--- config.mk ---
export PLATFORM = asap7
export DESIGN_NAME = controlador_memoria
export DESIGN_NICKNAME = d
export VERILOG_FILES = /design/src/rtl/mem_pkg.sv /design/src/rtl/arbitro_rr.sv /design/src/rtl/controlador_memoria.sv
export SDC_FILE = /design/constraint.sdc
export NUM_CORES = 1
export LEC_CHECK = 0
export ABC_AREA = 1
export BUFFER_PORTS_ARGS = -buffer_cell BUFx2_ASAP7_75t_R
export CAP_MARGIN = 10
export CORE_AREA = 2 2 14.8 15
export CORNER = BC
export CTS_CLUSTER_DIAMETER = 5
export DETAILED_ROUTE_END_ITERATION = 6
export DIE_AREA = 0 0 16.8 17
export RECOVER_POWER = 25
export SLEW_MARGIN = 20
export SYNTH_ARGS = -nofsm -noshare
export SYNTH_HDL_FRONTEND = slang
export SYNTH_SLANG_ARGS = --single-unit
--- constraint.sdc ---
# times in ps, capacitances in fF
create_clock -name clock -period 315 [get_ports clock]
set_input_delay 15.75 -clock clock [delete_from_list [all_inputs] [get_ports clock]]
set_output_delay 15.75 -clock clock [all_outputs]
set_load 2 [all_outputs]
--- src/rtl/mem_pkg.sv ---
`default_nettype none
// ============================================================================
// Module   : mem_pkg
// Purpose  : Shared types, sizes and helpers for the main-memory controller
//            that sits on the bus side of the snooping MSI caches.
// Contents : NPROC / ADDR_W / DATA_W / MEM_DEPTH / PTR_W sizes, the FSM state
//            enum, a mod-3 pointer increment and a one-hot to index encoder.
// Revision : 1.0 - initial release
// ============================================================================
package mem_pkg;

  localparam int NPROC     = 3;
  localparam int ADDR_W    = 3;
  localparam int DATA_W    = 3;
  localparam int MEM_DEPTH = 8;
  localparam int PTR_W     = 2;

  typedef enum logic [1:0] {
    IDLE  = 2'd0,
    WRITE = 2'd1,
    READ  = 2'd2
  } state_t;

  // Round-robin pointer step: 0 -> 1 -> 2 -> 0.
  function automatic logic [PTR_W-1:0] rr_next(input logic [PTR_W-1:0] p);
    return (p == 2'd2) ? 2'd0 : p + 2'd1;
  endfunction

  // Encode a one-hot (or zero) grant into a port index; zero maps to 0.
  function automatic logic [PTR_W-1:0] onehot_idx(input logic [NPROC-1:0] oh);
    logic [PTR_W-1:0] r;
    case (oh)
      3'b010:  r = 2'd1;
      3'b100:  r = 2'd2;
      default: r = 2'd0;
    endcase
    return r;
  endfunction

endpackage
`default_nettype wire

--- src/rtl/arbitro_rr.sv ---
`default_nettype none
// ============================================================================
// Module   : arbitro_rr
// Purpose  : Combinational 3-way round-robin picker. Grants the first pending
//            port at or after ptr, scanning ptr, ptr+1, ptr+2 (mod 3).
// Ports    : pend  [2:0] in  - pending request vector
//            ptr   [1:0] in  - round-robin start position (0..2)
//            grant [2:0] out - one-hot grant (zero when nothing pending)
//            any         out - at least one request pending
// Revision : 1.0 - initial release
// ============================================================================
module arbitro_rr
  import mem_pkg::*;
(
  input  logic [NPROC-1:0] pend,
  input  logic [PTR_W-1:0] ptr,
  output logic [NPROC-1:0] grant,
  output logic             any
);

  logic [PTR_W-1:0] w_idx;

  always_comb begin
    grant = '0;
    w_idx = ptr;
    for (int k = 0; k < NPROC; k++) begin
      if ((grant == '0) && pend[w_idx]) begin
        grant[w_idx] = 1'b1;
      end
      w_idx = rr_next(w_idx);
    end
  end

  assign any = |pend;

endmodule
`default_nettype wire

--- src/rtl/controlador_memoria.sv ---
`default_nettype none
// ============================================================================
// Module   : controlador_memoria
// Purpose  : Shared main-memory controller. Captures write-back and read-miss
//            requests from three caches, services write-backs before reads
//            with round-robin fairness, commits write-backs to an 8 x 3-bit
//            memory and returns read data after MEM_LAT cycles.
// Ports    : clock, reset (async, active-high)
//            wb_req/wb_addr/wb_data - per-port write-back request (3-bit fields)
//            rd_req/rd_addr         - per-port read request
//            rd_data   - per-port returned data, held until the next read
//            rd_valid  - 1-cycle pulse when rd_data[p] was updated
//            wb_done   - 1-cycle pulse when port p's write-back committed
//            erro      - sticky per-port overflow (dropped request) flag
//            busy      - high from the grant edge through the commit edge
// Revision : 1.0 - initial release
// ============================================================================
module controlador_memoria #(
  parameter int MEM_LAT = 2,
  parameter int NPROC   = 3
) (
  input  logic                                clock,
  input  logic                                reset,
  input  logic [NPROC-1:0]                    wb_req,
  input  logic [NPROC*mem_pkg::ADDR_W-1:0]    wb_addr,
  input  logic [NPROC*mem_pkg::DATA_W-1:0]    wb_data,
  input  logic [NPROC-1:0]                    rd_req,
  input  logic [NPROC*mem_pkg::ADDR_W-1:0]    rd_addr,
  output logic [NPROC*mem_pkg::DATA_W-1:0]    rd_data,
  output logic [NPROC-1:0]                    rd_valid,
  output logic [NPROC-1:0]                    wb_done,
  output logic [NPROC-1:0]                    erro,
  output logic                                busy
);

  import mem_pkg::*;

  localparam int c_CNT_W = (MEM_LAT > 1) ? $clog2(MEM_LAT) : 1;
  localparam logic [c_CNT_W-1:0] c_CNT_LOAD = c_CNT_W'(MEM_LAT - 1);

  // Request capture state
  logic [NPROC-1:0]  r_wb_req_q, r_rd_req_q;
  logic [NPROC-1:0]  r_wb_pend, r_rd_pend;
  logic [NPROC-1:0]  r_erro;
  logic [ADDR_W-1:0] r_wb_addr [NPROC];
  logic [DATA_W-1:0] r_wb_data [NPROC];
  logic [ADDR_W-1:0] r_rd_addr [NPROC];

  // Service state
  state_t               r_state;
  logic [c_CNT_W-1:0]   r_cnt;
  logic [PTR_W-1:0]     r_ptr;
  logic [PTR_W-1:0]     r_port;
  logic [ADDR_W-1:0]    r_addr;
  logic [DATA_W-1:0]    r_data;
  logic [NPROC*DATA_W-1:0] r_rd_data;
  logic [NPROC-1:0]     r_rd_valid, r_wb_done;
  logic                 r_busy;
  logic [DATA_W-1:0]    r_mem [MEM_DEPTH];

  logic [NPROC-1:0] w_wb_edge, w_rd_edge;
  logic [NPROC-1:0] w_wb_gnt, w_rd_gnt;
  logic             w_wb_any, w_rd_any;
  logic             w_take_wb, w_take_rd;
  logic [PTR_W-1:0] w_wb_idx, w_rd_idx;
  logic [NPROC-1:0] w_wb_clr, w_rd_clr;

  assign w_wb_edge = wb_req & ~r_wb_req_q;
  assign w_rd_edge = rd_req & ~r_rd_req_q;

  arbitro_rr u_arb_wb (
    .pend  (r_wb_pend),
    .ptr   (r_ptr),
    .grant (w_wb_gnt),
    .any   (w_wb_any)
  );

  arbitro_rr u_arb_rd (
    .pend  (r_rd_pend),
    .ptr   (r_ptr),
    .grant (w_rd_gnt),
    .any   (w_rd_any)
  );

  // Write-backs always win over reads so evicted dirty blocks land first.
  assign w_take_wb = (r_state == IDLE) && w_wb_any;
  assign w_take_rd = (r_state == IDLE) && !w_wb_any && w_rd_any;
  assign w_wb_idx  = onehot_idx(w_wb_gnt);
  assign w_rd_idx  = onehot_idx(w_rd_gnt);
  assign w_wb_clr  = w_take_wb ? w_wb_gnt : '0;
  assign w_rd_clr  = w_take_rd ? w_rd_gnt : '0;

  // Edge capture. An edge that finds its pend bit still set (including the
  // cycle it is being granted) is dropped and flagged; latched values stay.
  always_ff @(posedge clock or posedge reset) begin
    if (reset) begin
      r_wb_req_q <= '0;
      r_rd_req_q <= '0;
      r_wb_pend  <= '0;
      r_rd_pend  <= '0;
      r_erro     <= '0;
      for (int p = 0; p < NPROC; p++) begin
        r_wb_addr[p] <= '0;
        r_wb_data[p] <= '0;
        r_rd_addr[p] <= '0;
      end
    end else begin
      r_wb_req_q <= wb_req;
      r_rd_req_q <= rd_req;
      r_wb_pend  <= (r_wb_pend & ~w_wb_clr) | (w_wb_edge & ~r_wb_pend);
      r_rd_pend  <= (r_rd_pend & ~w_rd_clr) | (w_rd_edge & ~r_rd_pend);
      r_erro     <= r_erro | (w_wb_edge & r_wb_pend) | (w_rd_edge & r_rd_pend);
      for (int p = 0; p < NPROC; p++) begin
        if (w_wb_edge[p] && !r_wb_pend[p]) begin
          r_wb_addr[p] <= wb_addr[p*ADDR_W +: ADDR_W];
          r_wb_data[p] <= wb_data[p*DATA_W +: DATA_W];
        end
        if (w_rd_edge[p] && !r_rd_pend[p]) begin
          r_rd_addr[p] <= rd_addr[p*ADDR_W +: ADDR_W];
        end
      end
    end
  end

  // Service FSM and memory. busy is registered so it also covers the commit
  // edge itself, dropping only on the idle cycle that follows.
  always_ff @(posedge clock or posedge reset) begin
    if (reset) begin
      r_state    <= IDLE;
      r_cnt      <= '0;
      r_ptr      <= '0;
      r_port     <= '0;
      r_addr     <= '0;
      r_data     <= '0;
      r_rd_data  <= '0;
      r_rd_valid <= '0;
      r_wb_done  <= '0;
      r_busy     <= 1'b0;
      for (int i = 0; i < MEM_DEPTH; i++) begin
        r_mem[i] <= DATA_W'(i);
      end
    end else begin
      r_rd_valid <= '0;
      r_wb_done  <= '0;
      case (r_state)
        IDLE: begin
          r_busy <= w_take_wb | w_take_rd;
          if (w_take_wb) begin
            r_state <= WRITE;
            r_port  <= w_wb_idx;
            r_addr  <= r_wb_addr[w_wb_idx];
            r_data  <= r_wb_data[w_wb_idx];
            r_cnt   <= c_CNT_LOAD;
            r_ptr   <= rr_next(w_wb_idx);
          end else if (w_take_rd) begin
            r_state <= READ;
            r_port  <= w_rd_idx;
            r_addr  <= r_rd_addr[w_rd_idx];
            r_cnt   <= c_CNT_LOAD;
            r_ptr   <= rr_next(w_rd_idx);
          end
        end
        WRITE: begin
          r_busy <= 1'b1;
          if (r_cnt == '0) begin
            r_mem[r_addr]     <= r_data;
            r_wb_done[r_port] <= 1'b1;
            r_state           <= IDLE;
          end else begin
            r_cnt <= r_cnt - 1'b1;
          end
        end
        READ: begin
          r_busy <= 1'b1;
          if (r_cnt == '0) begin
            for (int p = 0; p < NPROC; p++) begin
              if (r_port == 2'(p)) begin
                r_rd_data[p*DATA_W +: DATA_W] <= r_mem[r_addr];
              end
            end
            r_rd_valid[r_port] <= 1'b1;
            r_state            <= IDLE;
          end else begin
            r_cnt <= r_cnt - 1'b1;
          end
        end
        default: begin
          r_state <= IDLE;
          r_busy  <= 1'b0;
        end
      endcase
    end
  end

  assign rd_data  = r_rd_data;
  assign rd_valid = r_rd_valid;
  assign wb_done  = r_wb_done;
  assign erro     = r_erro;
  assign busy     = r_busy;

endmodule
`default_nettype wire

# After elaboration in Yosys (flattened, before gate mapping)
# Index checks and enable logic that the tools add are counted.
[word_totals]
regBits = 95
inputBits = 35
output_inout_bits = 19
elab_cells = 203
[op_classes]
n_addsub = 5
magnitude_cmp = 12
n_eq_ne = 14
muxes = 67
bitwise = 27
n_reduce_logical = 44
[op_table]
columns = ["operator", "n"]
rows = [
  ["$mux W3", 22],
  ["$and A3 B3 Y3", 8],
  ["$bwmux W24", 1],
  ["$or A3 B3 Y3", 8],
  ["$mux W2", 11],
  ["$bmux W3 S2", 3],
  ["$logic_and A1 B1 Y1", 18],
  ["$not A3 Y3", 6],
  ["$mux W1", 13],
  ["$bmux W1 S2", 6],
  ["$eq A2 B2 Y1 const B", 6],
  ["$logic_not A3 Y1", 4],
  ["$lt A2 B3 Y1 const B", 4],
  ["$pmux W2 S2", 3],
  ["$reduce_and A2 Y1", 5],
  ["$bmux W3 S3", 1],
  ["$demux W3 S3", 1],
  ["$reduce_and A3 Y1", 3],
  ["$add A2 B1 Y2 const B", 4],
  ["$demux W1 S2", 4],
  ["$ge A2 B1 Y1 const B", 4],
  ["$logic_not A1 Y1", 7],
  ["$eq A3 B2 Y1 const B", 2],
  ["$eq A3 B3 Y1 const B", 2],
  ["other kinds (16)", 23],
]

# Longest topological paths before layout
# Gate-level depths: netlist of run 1.
[logic_depth]
depth_word = 19
depth_mapped = 14
ltp_nobuf = 14

# Modules after synthesis
# A second synthesis of run 1 with hierarchy kept.
[unflattened]
cells_unflattened = 542
hier_area_um2 = 77.799
[by_module_without_submodules]
columns = ["module", "n_inst", "cells_per_inst", "area_each_um2", "seq_area_each_um2"]
rows = [
  ["controlador_memoria", 1, 468, 70.290, 35.634],
  ["arbitro_rr (u_arb_wb)", 1, 41, 4.184, 0.000],
  ["arbitro_rr (u_arb_rd)", 1, 33, 3.324, 0.000],
]

# Worst setup path before layout of run 1
# No wires, ideal clock.
[synth_path]
path_type = "reg2reg"
from = "reg r_port[0] (netlist name)"
to = "reg r_addr[0]"
setup_time_ps = 15.1
arrival_time_ps = 220.9
t_required_ps = 299.9
slack_ps = 79.0
stages_incl_launch_ff = 13
path_buffers = 1
synth_period_minus_slack_ps = 236.0
path_cell_list = "DFFASRHQNx1 BUFx12f AND2x4 NAND2x1 AOI21x1 AND2x2 AO21x2 INVx2 OAI21x1 AND2x2 OAI21x1 AOI21x1 AOI21x1"
[synth_rtl]
columns = ["item", "line_no", "text"]
rows = [
  ["end signal, assigned", "controlador_memoria.sv:151", "r_addr <= r_wb_addr[w_wb_idx];"],
  ["end signal, assigned", "controlador_memoria.sv:158", "r_addr <= r_rd_addr[w_rd_idx];"],
  ["end, declared", "controlador_memoria.sv:54", "logic [ADDR_W-1:0] r_addr;"],
]

# Worst setup path in the final report of run 1
[layout_path]
from = "reg r_ptr[0]"
to = "reg r_addr[0]"
[layout_between]
elab_chain_cells = 19
word_cells_on_any_way = 67
cone_classes = "2 x add/sub; 6 x order compare; 6 x eq/ne; 36 x mux; 6 x bitwise; 11 x reduce/logical"
[layout_lines]
columns = ["item", "line_no", "text"]
rows = [
  ["start, declared", "controlador_memoria.sv:52", "logic [PTR_W-1:0] r_ptr;"],
  ["start signal, assigned", "controlador_memoria.sv:154", "r_ptr <= rr_next(w_wb_idx);"],
  ["start signal, assigned", "controlador_memoria.sv:160", "r_ptr <= rr_next(w_rd_idx);"],
  ["branches (longest 18 deep; another with $lt A2 B3 Y1)", "--", ""],
  ["$mux W3 *", "controlador_memoria.sv:148", "if (w_take_wb) begin"],
]
# Mark *: on every way between the ends. The select of a mux whose other input is x is not followed.
# A chain may end at the register's enable or synchronous reset.

==> qor.csv, run 1 <==
stage,metric,value,unit
floorplanning,rows,47,
synth,ys_top_cells_by_area,"DFFASRHQNx1, NOR2x1, AO21x1, INVx1, NAND2x1",
clock_network,clk_pin_slew,21,ps
drt,routed_wl,1.50,mm
synth,synthTopCellsByCount,"DFFASRHQNx1, NOR2x1, AO21x1",
sta,fmax,3.55,GHz
synth,ys_ff_latch,94,
sta,grt_setup_unrepaired,no,
placed_design,io_buffers,53,
drt,initialDrtViolationCount,130,
sta,setup_slack,33.5,ps
sta,clock_skew,3.67,ps
sta,tightest_slew,227,ps
synth,yosysMostFrequentCell,DFFASRHQNx1,
placed_design,pre_cts_ws,38.9,ps
critical_path,crit_slowest_cell,DFFASRHQNx1,
grt,grt_pass1_wl,2.46,mm
layout,syn2layout_area_growth,26.3,%
critical_path,worstPathMaxFanout,10,
synth,synthAdderAreaFrac,0,
synth,ys_seq_area_frac,0.494,
layout,nets,795,
drt,dr.pass1.iters,3,
sta,fin_crit,281,ps
synth,synth_comb_area_leader,simple AND/OR/NAND/NOR gates,
drt,drc_errors,0,
sta,setup_violations,0,
power_and_ir_drop,p_per_area,28400,nW/um^2
drt,vias_per_cell,6.06,
critical_path,worst_path_largest_cell_delay,80,ps
clock_network,cts_tree,built,
synth,netlist_instances,510,
clock_network,cts.sinks,94,
layout,design_area,91.0,sq um
synth,async_reset_ff_frac,1.00,
placed_design,placed_area,81.9,sq um
critical_path,crit_chain,"NOR2x2, AOI21x1, AOI21x1, AND2x2, AO21x2, INVx2, OAI21x1, AND2x2, OAI21x1, AOI21x1, AOI21x1",
floorplanning,die_y,17,microns
clock_network,cts_made_buffers,9,
floorplanning,ios,54,
clock_network,cts_max_level,3,
floorplanning,design.die.area,286,sq um
clock_network,ctsResizeCount,0,
floorplanning,core_area,162,sq um
floorplanning,initial_core_util,0.446,
critical_path,crit_path_start_kind,flip-flop,
flow_run,max_cap_violations,0,
min_path,min_path_type,primary input to flip-flop,
clock_network,clk_latency,49,ps
clock_network,cts_max_path_buffers,2,
layout,insertedDiodeCount,0,
critical_path,critPathArrivalTime,317,ps
critical_path,crit_type,flip-flop to flip-flop,
synth,ys_warn_count,1,
synth,synth_top_area_cell,DFFASRHQNx1,
sta,min_period_over_period,0.893,
synth,synthDistinctLibCells,35,
drt,antenna_left,0,
drt,wire_per_inst,1.75,microns
sta,finalSetupTns,0,ps
synth,synth_xor_area_frac,0,
synth,synth_top_area_frac,0.494,
sta,finalMaxSlewViolations,0,
floorplanning,die_w,16.8,microns
synth,syn_area,72.1,sq um
critical_path,worstPathRequired,351,ps
sta,max_slew_margin,0.290,
critical_path,endpoint_kind,flip-flop,
critical_path,cp_common_cell,AOI21x1,
clock_network,cts-root-buf,BUFx4,
grt,grt_max_degree,44,
layout,fin_util,0.563,
layout,final_layout_size_suffix_gt1_frac,0.302,
outcome,status,completed,
synth,synth_compound_area_frac,0.201,
sta,finalHoldViolations,0,
grt,grt_pass1_vias,4930,
power_and_ir_drop,max-vdd-ir-drop,6.36,mV
power_and_ir_drop,p_leak,41.9,nW
drt,via_count,5208,
grt,grt.overflow.total,0,
grt,grt_usage,0.0658,
placed_design,dpl.hpwl,1.09,mm
synth,synthFlopType,DFFASRHQNx1,
placed_design,gp_congestion,0.557,
synth,synth_simple_gate_area_share,0.237,
synth,avgSynthCellArea,0.141,sq um
==> per-stage QoR <==
step	total power, mW	instances	hold slack, ps
floorplan	2.09	603	5.78
global placement	2.23	740	18.9
detailed placement	2.25	740	19.2
CTS	2.60	856	0.0684
global route	2.69	859	0.328
finish	2.59	859	2.27
==> power breakdown <==
group / total [mW] / internal [mW] / switching (mW)
sequential: 0.852 / 0.680 / 0.172
combinational: 1.46 / 0.642 / 0.822
clock: 0.272 / 0.116 / 0.156
==> cell type report <==
type	instances	area (sq um)
Tap cell	94	2.74
Inverter	73	3.34
Clock buffer	12	1.40
Sequential cell	94	35.6
Timing Repair Buffer	162	11.9
Fill cell	872	70.7
Multi-Input combinational cell	326	31.6
Tie cell	94	4.11
Clock inverter	4	0.335
==> what timing repair did <==
action,4_1_cts,5_1_grt
hold buffers,100,3
endpoints found under the hold margin,52,3
setup buffers,0,0
==> cells by family (layout without fill, tap and decap cells) <==
family | count (synthesis) | after routing
AND/OR/NAND/NOR | 184 | 184
AO/OA/AOI/OAI | 142 | 142
flip-flops | 94 | 94
buffers and inverters | 89 | 251
other | 1 | 94
==> worst max-delay path, delay by kind of cell (launching register included) <==
kind                   cells  cell delay [ps]
DFF                        1               80
AOI/OAI and AO/OA          7               97
and+or+nand+nor            3               82
buffers and inverters      1                7
==> layout by cell type, fill, tap and decap left out, drive strengths merged, types with 5 or more instances in the layout <==
master	netlist	routed
OA21	5	5
AND2	21	21
OAI21	15	15
OA22	6	6
AND3	23	23
INV	73	77
TIEHI	1	94
NAND2	34	34
BUF	16	174
AOI21	23	23
AO21	82	82
NOR2	88	88
DFFASRHQN	94	94
==> registers in the layout, summed over array words and instances, names as in the netlist, 9 cells and up <==
register   cells
rd_data        9
r_wb_addr      9
r_mem         24
r_wb_data      9
r_rd_addr      9
==> routing by layer <==
layer	wire length, microns	GRT usage
M2	601	0.143
M3	759	0.138
M4	94	0.0185
M5	48	0.0193
M6	0	0
M7	0	0
==> final timing paths <==
path	from	endpoint	slack [ps]	depth (start not counted)
worst max-delay path	r_ptr[0]	r_addr[0]	34	11
worst max register to register	r_ptr[0]	r_addr[0]	34	11
worst min-delay path	wb_addr[7]	r_wb_addr[1]	2	4
min in group asynchronous	reset	r_addr[0]	42	4
worst min register to register	rd_data[2]	rd_data[2]	48	2
max in group asynchronous	reset	r_ptr[0]	146	5
Power figures use the tool's default switching activity.
==> run 2, diff against run 1 <==
CORE_AREA = 2 2 15.3 15.5   (was 2 2 14.8 15)
DIE_AREA = 0 0 17.3 17.5   (was 0 0 16.8 17)
SYNTH_HIERARCHICAL = 1   (was unset)
SYNTH_MINIMUM_KEEP_SIZE = 0   (was unset)
==> run 2 against run 1 <==
  * Wire length up 1.5%
  * Synthesized cell count grew 6.3%
  * Via count increased by 3.7%
  * Sequential share of layout area down 2.2 points
==> qor.csv, run 2 <==
stage,metric,value,unit
critical_path,critPathArrivalTime,331,ps
critical_path,crit_path_start_kind,flip-flop,
critical_path,crit_chain,"INVx1, INVx1, NOR2x2, NOR2x1, AOI211x1, NOR3x1, NAND2x2, OAI21x1, INVx3, NOR2x1, NAND2x1, INVx1, OA21x2, AOI21x1",
sta,fmax,3.42,GHz
drt,routed_wl,1.53,mm
floorplanning,initial_core_util,0.444,
critical_path,worstPathMaxFanout,8,
synth,netlist_instances,542,
critical_path,crit_slowest_cell,DFFASRHQNx1,
sta,min_period_over_period,0.929,
layout,syn2layout_area_growth,24.1,%
critical_path,worst_path_largest_cell_delay,46,ps
placed_design,io_buffers,53,
sta,setup_violations,0,
synth,synthDistinctLibCells,40,
drt,dr.pass1.iters,3,
sta,max_slew_margin,0.441,
sta,tightest_slew,179,ps
synth,ys_warn_count,34,
critical_path,cp_common_cell,INVx1,
grt,busiest_layer,M2,
power_and_ir_drop,fin_total_pwr,2.78,mW
synth,ys_ff_latch,94,
floorplanning,ios,54,
clock_network,clk_latency,50,ps
min_path,min_path_type,primary input to flip-flop,
clock_network,cts_max_path_buffers,2,
critical_path,endpoint_kind,flip-flop,
drt,initialDrtViolationCount,61,
floorplanning,die_y,17.5,microns
synth,synth_top_area_frac,0.458,
sta,grt_setup_unrepaired,no,
clock_network,cts_max_level,3,
placed_design,dpl.hpwl,1.11,mm
sta,finalSetupTns,0,ps
sta,holdWs,11.6,ps
floorplanning,design.die.area,303,sq um
drt,antenna_left,0,
clock_network,cts.sinks,94,
layout,fin_util,0.552,
flow_run,max_cap_violations,0,
grt,gr-usage-m2,0.142,
synth,synth_top_area_cell,DFFASRHQNx1,
drt,drc_errors,0,
synth,ys_top_cells_by_area,"DFFASRHQNx1, NOR2x1, NAND2x1, AO21x1, INVx1",
grt,grt_max_degree,39,
synth,ys_seq_area_frac,0.458,
layout,final_cell_mix,"BUFx2, DFFASRHQNx1, TIEHIx1, INVx1, NOR2x1",
drt,wire_per_inst,1.70,microns
sta,clock_skew,3.96,ps
drt,vias_per_cell,6.01,
critical_path,crit_buf_inv,4,
grt,grt_pass1_vias,5195,
grt,grt_use_m3,0.131,
synth,synthTopCellsByCount,"DFFASRHQNx1, INVx1, NOR2x1",
critical_path,crit_family,simple AND/OR/NAND/NOR gates,
layout,final_layout_size_suffix_gt1_frac,0.354,
synth,syn_area,77.8,sq um
power_and_ir_drop,max-vdd-ir-drop,6.44,mV
floorplanning,die_w,17.3,microns
sta,setup_slack,22.4,ps
synth,yosysMostFrequentCell,DFFASRHQNx1,
sta,fin_crit,293,ps
layout,top_register,r_mem,
floorplanning,core_area,175,sq um
clock_network,cts_made_buffers,9,
grt,grt_usage,0.0636,
power_and_ir_drop,p_leak,46.0,nW
outcome,status,completed,
clock_network,clk_pin_slew,22,ps
layout,nets,830,
synth,synthFlopType,DFFASRHQNx1,
layout,mostFrequentLayoutCell,BUFx2,
grt,grt_pass1_wl,2.53,mm
sta,finalMaxSlewViolations,0,
power_and_ir_drop,p_per_area,28800,nW/um^2
clock_network,cts-root-buf,BUFx4,
drt,via_count,5401,
grt,grt_util_m4,0.0175,
placed_design,gp_congestion,0.568,
synth,async_reset_ff_frac,1.00,
layout,largest_reg_flops,24,
sta,finalHoldViolations,0,
placed_design,pre_cts_ws,14.8,ps
critical_path,worstPathRequired,353,ps
floorplanning,rows,49,
synth,avgSynthCellArea,0.144,sq um
layout,insertedDiodeCount,0,
grt,grt.overflow.total,0,
clock_network,cts_tree,built,
critical_path,crit_type,flip-flop to flip-flop,
==> run 2: layout make-up <==
class	count	area (sq um)
clock inverters	4	0.350
well taps	98	2.86
repair buffers	168	12.4
tie cells	94	4.11
multi-input cells	342	35.6
inverters	86	4.17
flip-flops and latches	94	35.6
fillers	945	78.5
clock buffers	12	1.40
==> run 2: logic make-up after synthesis <==
kind of cell / Yosys count / synth area share
other: 1 / 0.000562
flip-flops: 94 / 0.458
AND/OR/NAND/NOR: 214 / 0.281
buffers and inverters: 105 / 0.0832
AO/OA/AOI/OAI: 128 / 0.177
==> run 2: report_power, final <==
part	internal, mW	leakage, nW	switching (mW)
Clock	0.117	1.37	0.158
Combinational	0.692	33.8	0.945
Sequential	0.702	10.8	0.169
Total	1.51	46.0	1.27
==> run 2: tightest hold or removal path, delay by kind of cell <==
kind,cells,cell delay [ps]
AOI/OAI and AO/OA,1,13
buffers and inverters,4,47
==> run 2: repair_timing <==
item                       CTS  global route
setup buffers                0             0
hold endpoints to repair    60             0
hold buffers               107             0
setup endpoints to repair    0             5
gates resized for setup      0             2
==> run 2: layer usage <==
metal / routed length [microns] / up-vias
M7: 0 / -
M6: 0 / 0
M5: 44 / 0
M4: 95 / 35
M3: 766 / 205
M2: 621 / 3012
M1: - / 2149
==> run 2: worst paths after layout <==
kind,from,end,slack (ps),cells after the start
worst max-delay path,r_wb_pend[0],r_ptr[0],22,14
worst min-delay path,rd_addr[8],r_rd_addr[2],12,5
worst max register to register,r_wb_pend[0],r_ptr[0],22,14
worst min register to register,r_mem[17],r_mem[17],48,2
max in group asynchronous,reset,r_mem[5],156,5
min in group asynchronous,reset,r_mem[20],32,4
==> run 2: through the flow <==
stage,instance area [sq um],instances
after floorplan,81.9,635
after global placement,87.0,775
after detailed placement,87.0,775
after CTS,96.6,898
after global routing,96.6,898
final,96.6,898
==> run 3, diff against run 2 <==
CAP_MARGIN = unset   (was 10)
clock period = 330 ps   (was 315 ps; I/O delays follow)
==> run 3 against run 2 <==
  * The flow now finishes with violations (capacitance limit, slew limit)
  * Non-clock buffer count fell by 6
  * Core utilization fell by 0.12 points
  * Setup slack improved by 0.24 ps
  * Clock power fell by 2%
  * Hold slack got worse by 8.9 ps
  * Clock-buffer cell count fell by 1
  * Fmax fell by 4.8%
  * Critical path type unchanged
  * Critical endpoint is now r_data[2]
==> qor.csv, run 3 (synthesis results as in run 2) <==
stage,metric,value,unit
sta,finalMaxSlewViolations,51,
grt,grt_util_m4,0.0182,
critical_path,crit_slowest_cell,DFFASRHQNx1,
power_and_ir_drop,p_per_area,27600,nW/um^2
outcome,violations,"capacitance limit, slew limit",
critical_path,crit_type,flip-flop to flip-flop,
layout,mostFrequentLayoutCell,BUFx2,
min_path,min_path_type,primary input to flip-flop,
drt,wire_per_inst,1.72,microns
critical_path,crit_family,simple AND/OR/NAND/NOR gates,
flow_run,max_cap_violations,1,
critical_path,crit_path_start_kind,flip-flop,
sta,finalSetupTns,0,ps
grt,grt_use_m3,0.131,
outcome,status,"finished, violations left",
drt,initialDrtViolationCount,136,
sta,min_period_over_period,0.931,
clock_network,cts.sinks,94,
critical_path,crit_buf_inv,3,
clock_network,cts_made_buffers,9,
floorplanning,design.die.area,303,sq um
sta,setup_violations,0,
sta,clock_skew,4.20,ps
grt,grt_usage,0.0632,
critical_path,worstPathRequired,366,ps
drt,routed_wl,1.53,mm
layout,syn2layout_area_growth,23.9,%
critical_path,crit_chain,"INVx1, NOR2x2, NOR2x2, NOR2x1, AOI211x1, NOR3x1, NAND2x2, OAI21x1, INVx3, NOR2x1, NAND2x1, INVx1, AO21x1, OAI21x1",
critical_path,critPathArrivalTime,343,ps
grt,grt_max_degree,51,
sta,max_slew_margin,-0.104,
layout,insertedDiodeCount,0,
layout,final_layout_size_suffix_gt1_frac,0.348,
floorplanning,initial_core_util,0.444,
grt,grt_pass1_vias,5097,
critical_path,endpoint_kind,flip-flop,
grt,gr-usage-m2,0.138,
floorplanning,ios,54,
clock_network,clk_latency,50,ps
layout,nets,824,
sta,finalHoldViolations,0,
layout,final_cell_mix,"BUFx2, DFFASRHQNx1, TIEHIx1, INVx1, NOR2x1",
placed_design,pre_cts_ws,16.9,ps
sta,setup_slack,22.7,ps
floorplanning,die_w,17.3,microns
power_and_ir_drop,fin_total_pwr,2.65,mW
sta,tightest_slew,353,ps
floorplanning,rows,49,
drt,antenna_left,0,
drt,vias_per_cell,6.12,
drt,route.m3.wl,773,microns
clock_network,cts_setup_buffers,0,
floorplanning,die_y,17.5,microns
grt,busiest_layer,M2,
clock_network,cts_max_level,3,
power_and_ir_drop,p_leak,45.7,nW
sta,grt_setup_unrepaired,no,
layout,top_register,r_mem,
critical_path,worstPathMaxFanout,7,
power_and_ir_drop,max-vdd-ir-drop,6.11,mV
placed_design,placed_area,86.8,sq um
placed_design,io_buffers,53,
drt,m2_length,617,microns
placed_design,gp_congestion,0.613,
sta,fmax,3.25,GHz
drt,dr.pass1.iters,3,
grt,grt_pass1_wl,2.51,mm
clock_network,cts_max_path_buffers,2,
floorplanning,core_area,175,sq um
clock_network,cts-root-buf,BUFx4,
clock_network,clk_pin_slew,23,ps
grt,grt.overflow.total,0,
layout,design_area,96.4,sq um
sta,fin_crit,307,ps
critical_path,worst_path_largest_cell_delay,43,ps
drt,detailroute.wirelength.m4,91,microns
layout,largest_reg_flops,24,
placed_design,dpl.hpwl,1.13,mm
sta,holdWs,2.71,ps
drt,via_count,5455,
clock_network,cts_tree,built,
drt,drc_errors,0,
==> run 3: where the power goes <==
| group | switching, mW | internal [mW] | total, mW |
|---|---|---|---|
| sequential | 0.162 | 0.671 | 0.833 |
| clock | 0.159 | 0.111 | 0.270 |
| combinational | 0.903 | 0.648 | 1.55 |
| total | 1.23 | 1.43 | 2.65 |
==> run 3: tightest hold or removal path: stages <==
cell and delay [ps]:
BUFx2 11, BUFx2 12, BUFx2 14, BUFx2 13
==> run 3: final cells by class <==
cell class / count / area [sq um]
Clock inverter: 5 / 0.685
Clock buffer: 11 / 1.33
Fill cell: 924 / 78.7
Inverter: 86 / 4.16
Tie cell: 94 / 4.11
Timing Repair Buffer: 162 / 11.9
Multi-Input combinational cell: 342 / 35.6
Sequential cell: 94 / 35.6
Tap cell: 98 / 2.86
==> run 3: path summary, 6_finish.rpt <==
check | start | endpoint | slack, ps | cells past startpoint
max in group asynchronous | reset | r_rd_addr[2] | 156 | 3
setup reg to reg | r_ptr[0] | r_data[2] | 23 | 14
min in group asynchronous | reset | r_mem[20] | 42 | 2
setup / recovery | r_ptr[0] | r_data[2] | 23 | 14
hold / removal | wb_req[2] | r_wb_req_q[2] | 3 | 4
hold reg to reg | r_mem[17] | r_mem[17] | 48 | 2
==> run 3: stage by stage <==
step,instances,util
3_5_place_dp,772,0.496
6_report,892,0.551
2_1_floorplan,635,-
5_1_grt,892,0.551
4_1_cts,892,0.551
3_3_place_gp,772,0.496
==> run 3: per-layer routing <==
layer | vias up | share of wire
M1 | 2137 | -
M2 | 3053 | 0.40
M3 | 219 | 0.50
M4 | 44 | 0.059
M5 | 2 | 0.032
M6 | 0 | 0
M7 | - | 0
==> run 3: what timing repair did <==
action	in CTS	in global routing
endpoints found under the setup margin	0	2
hold buffers	104	0
resized for setup	0	1
hold endpoints to repair	36	0
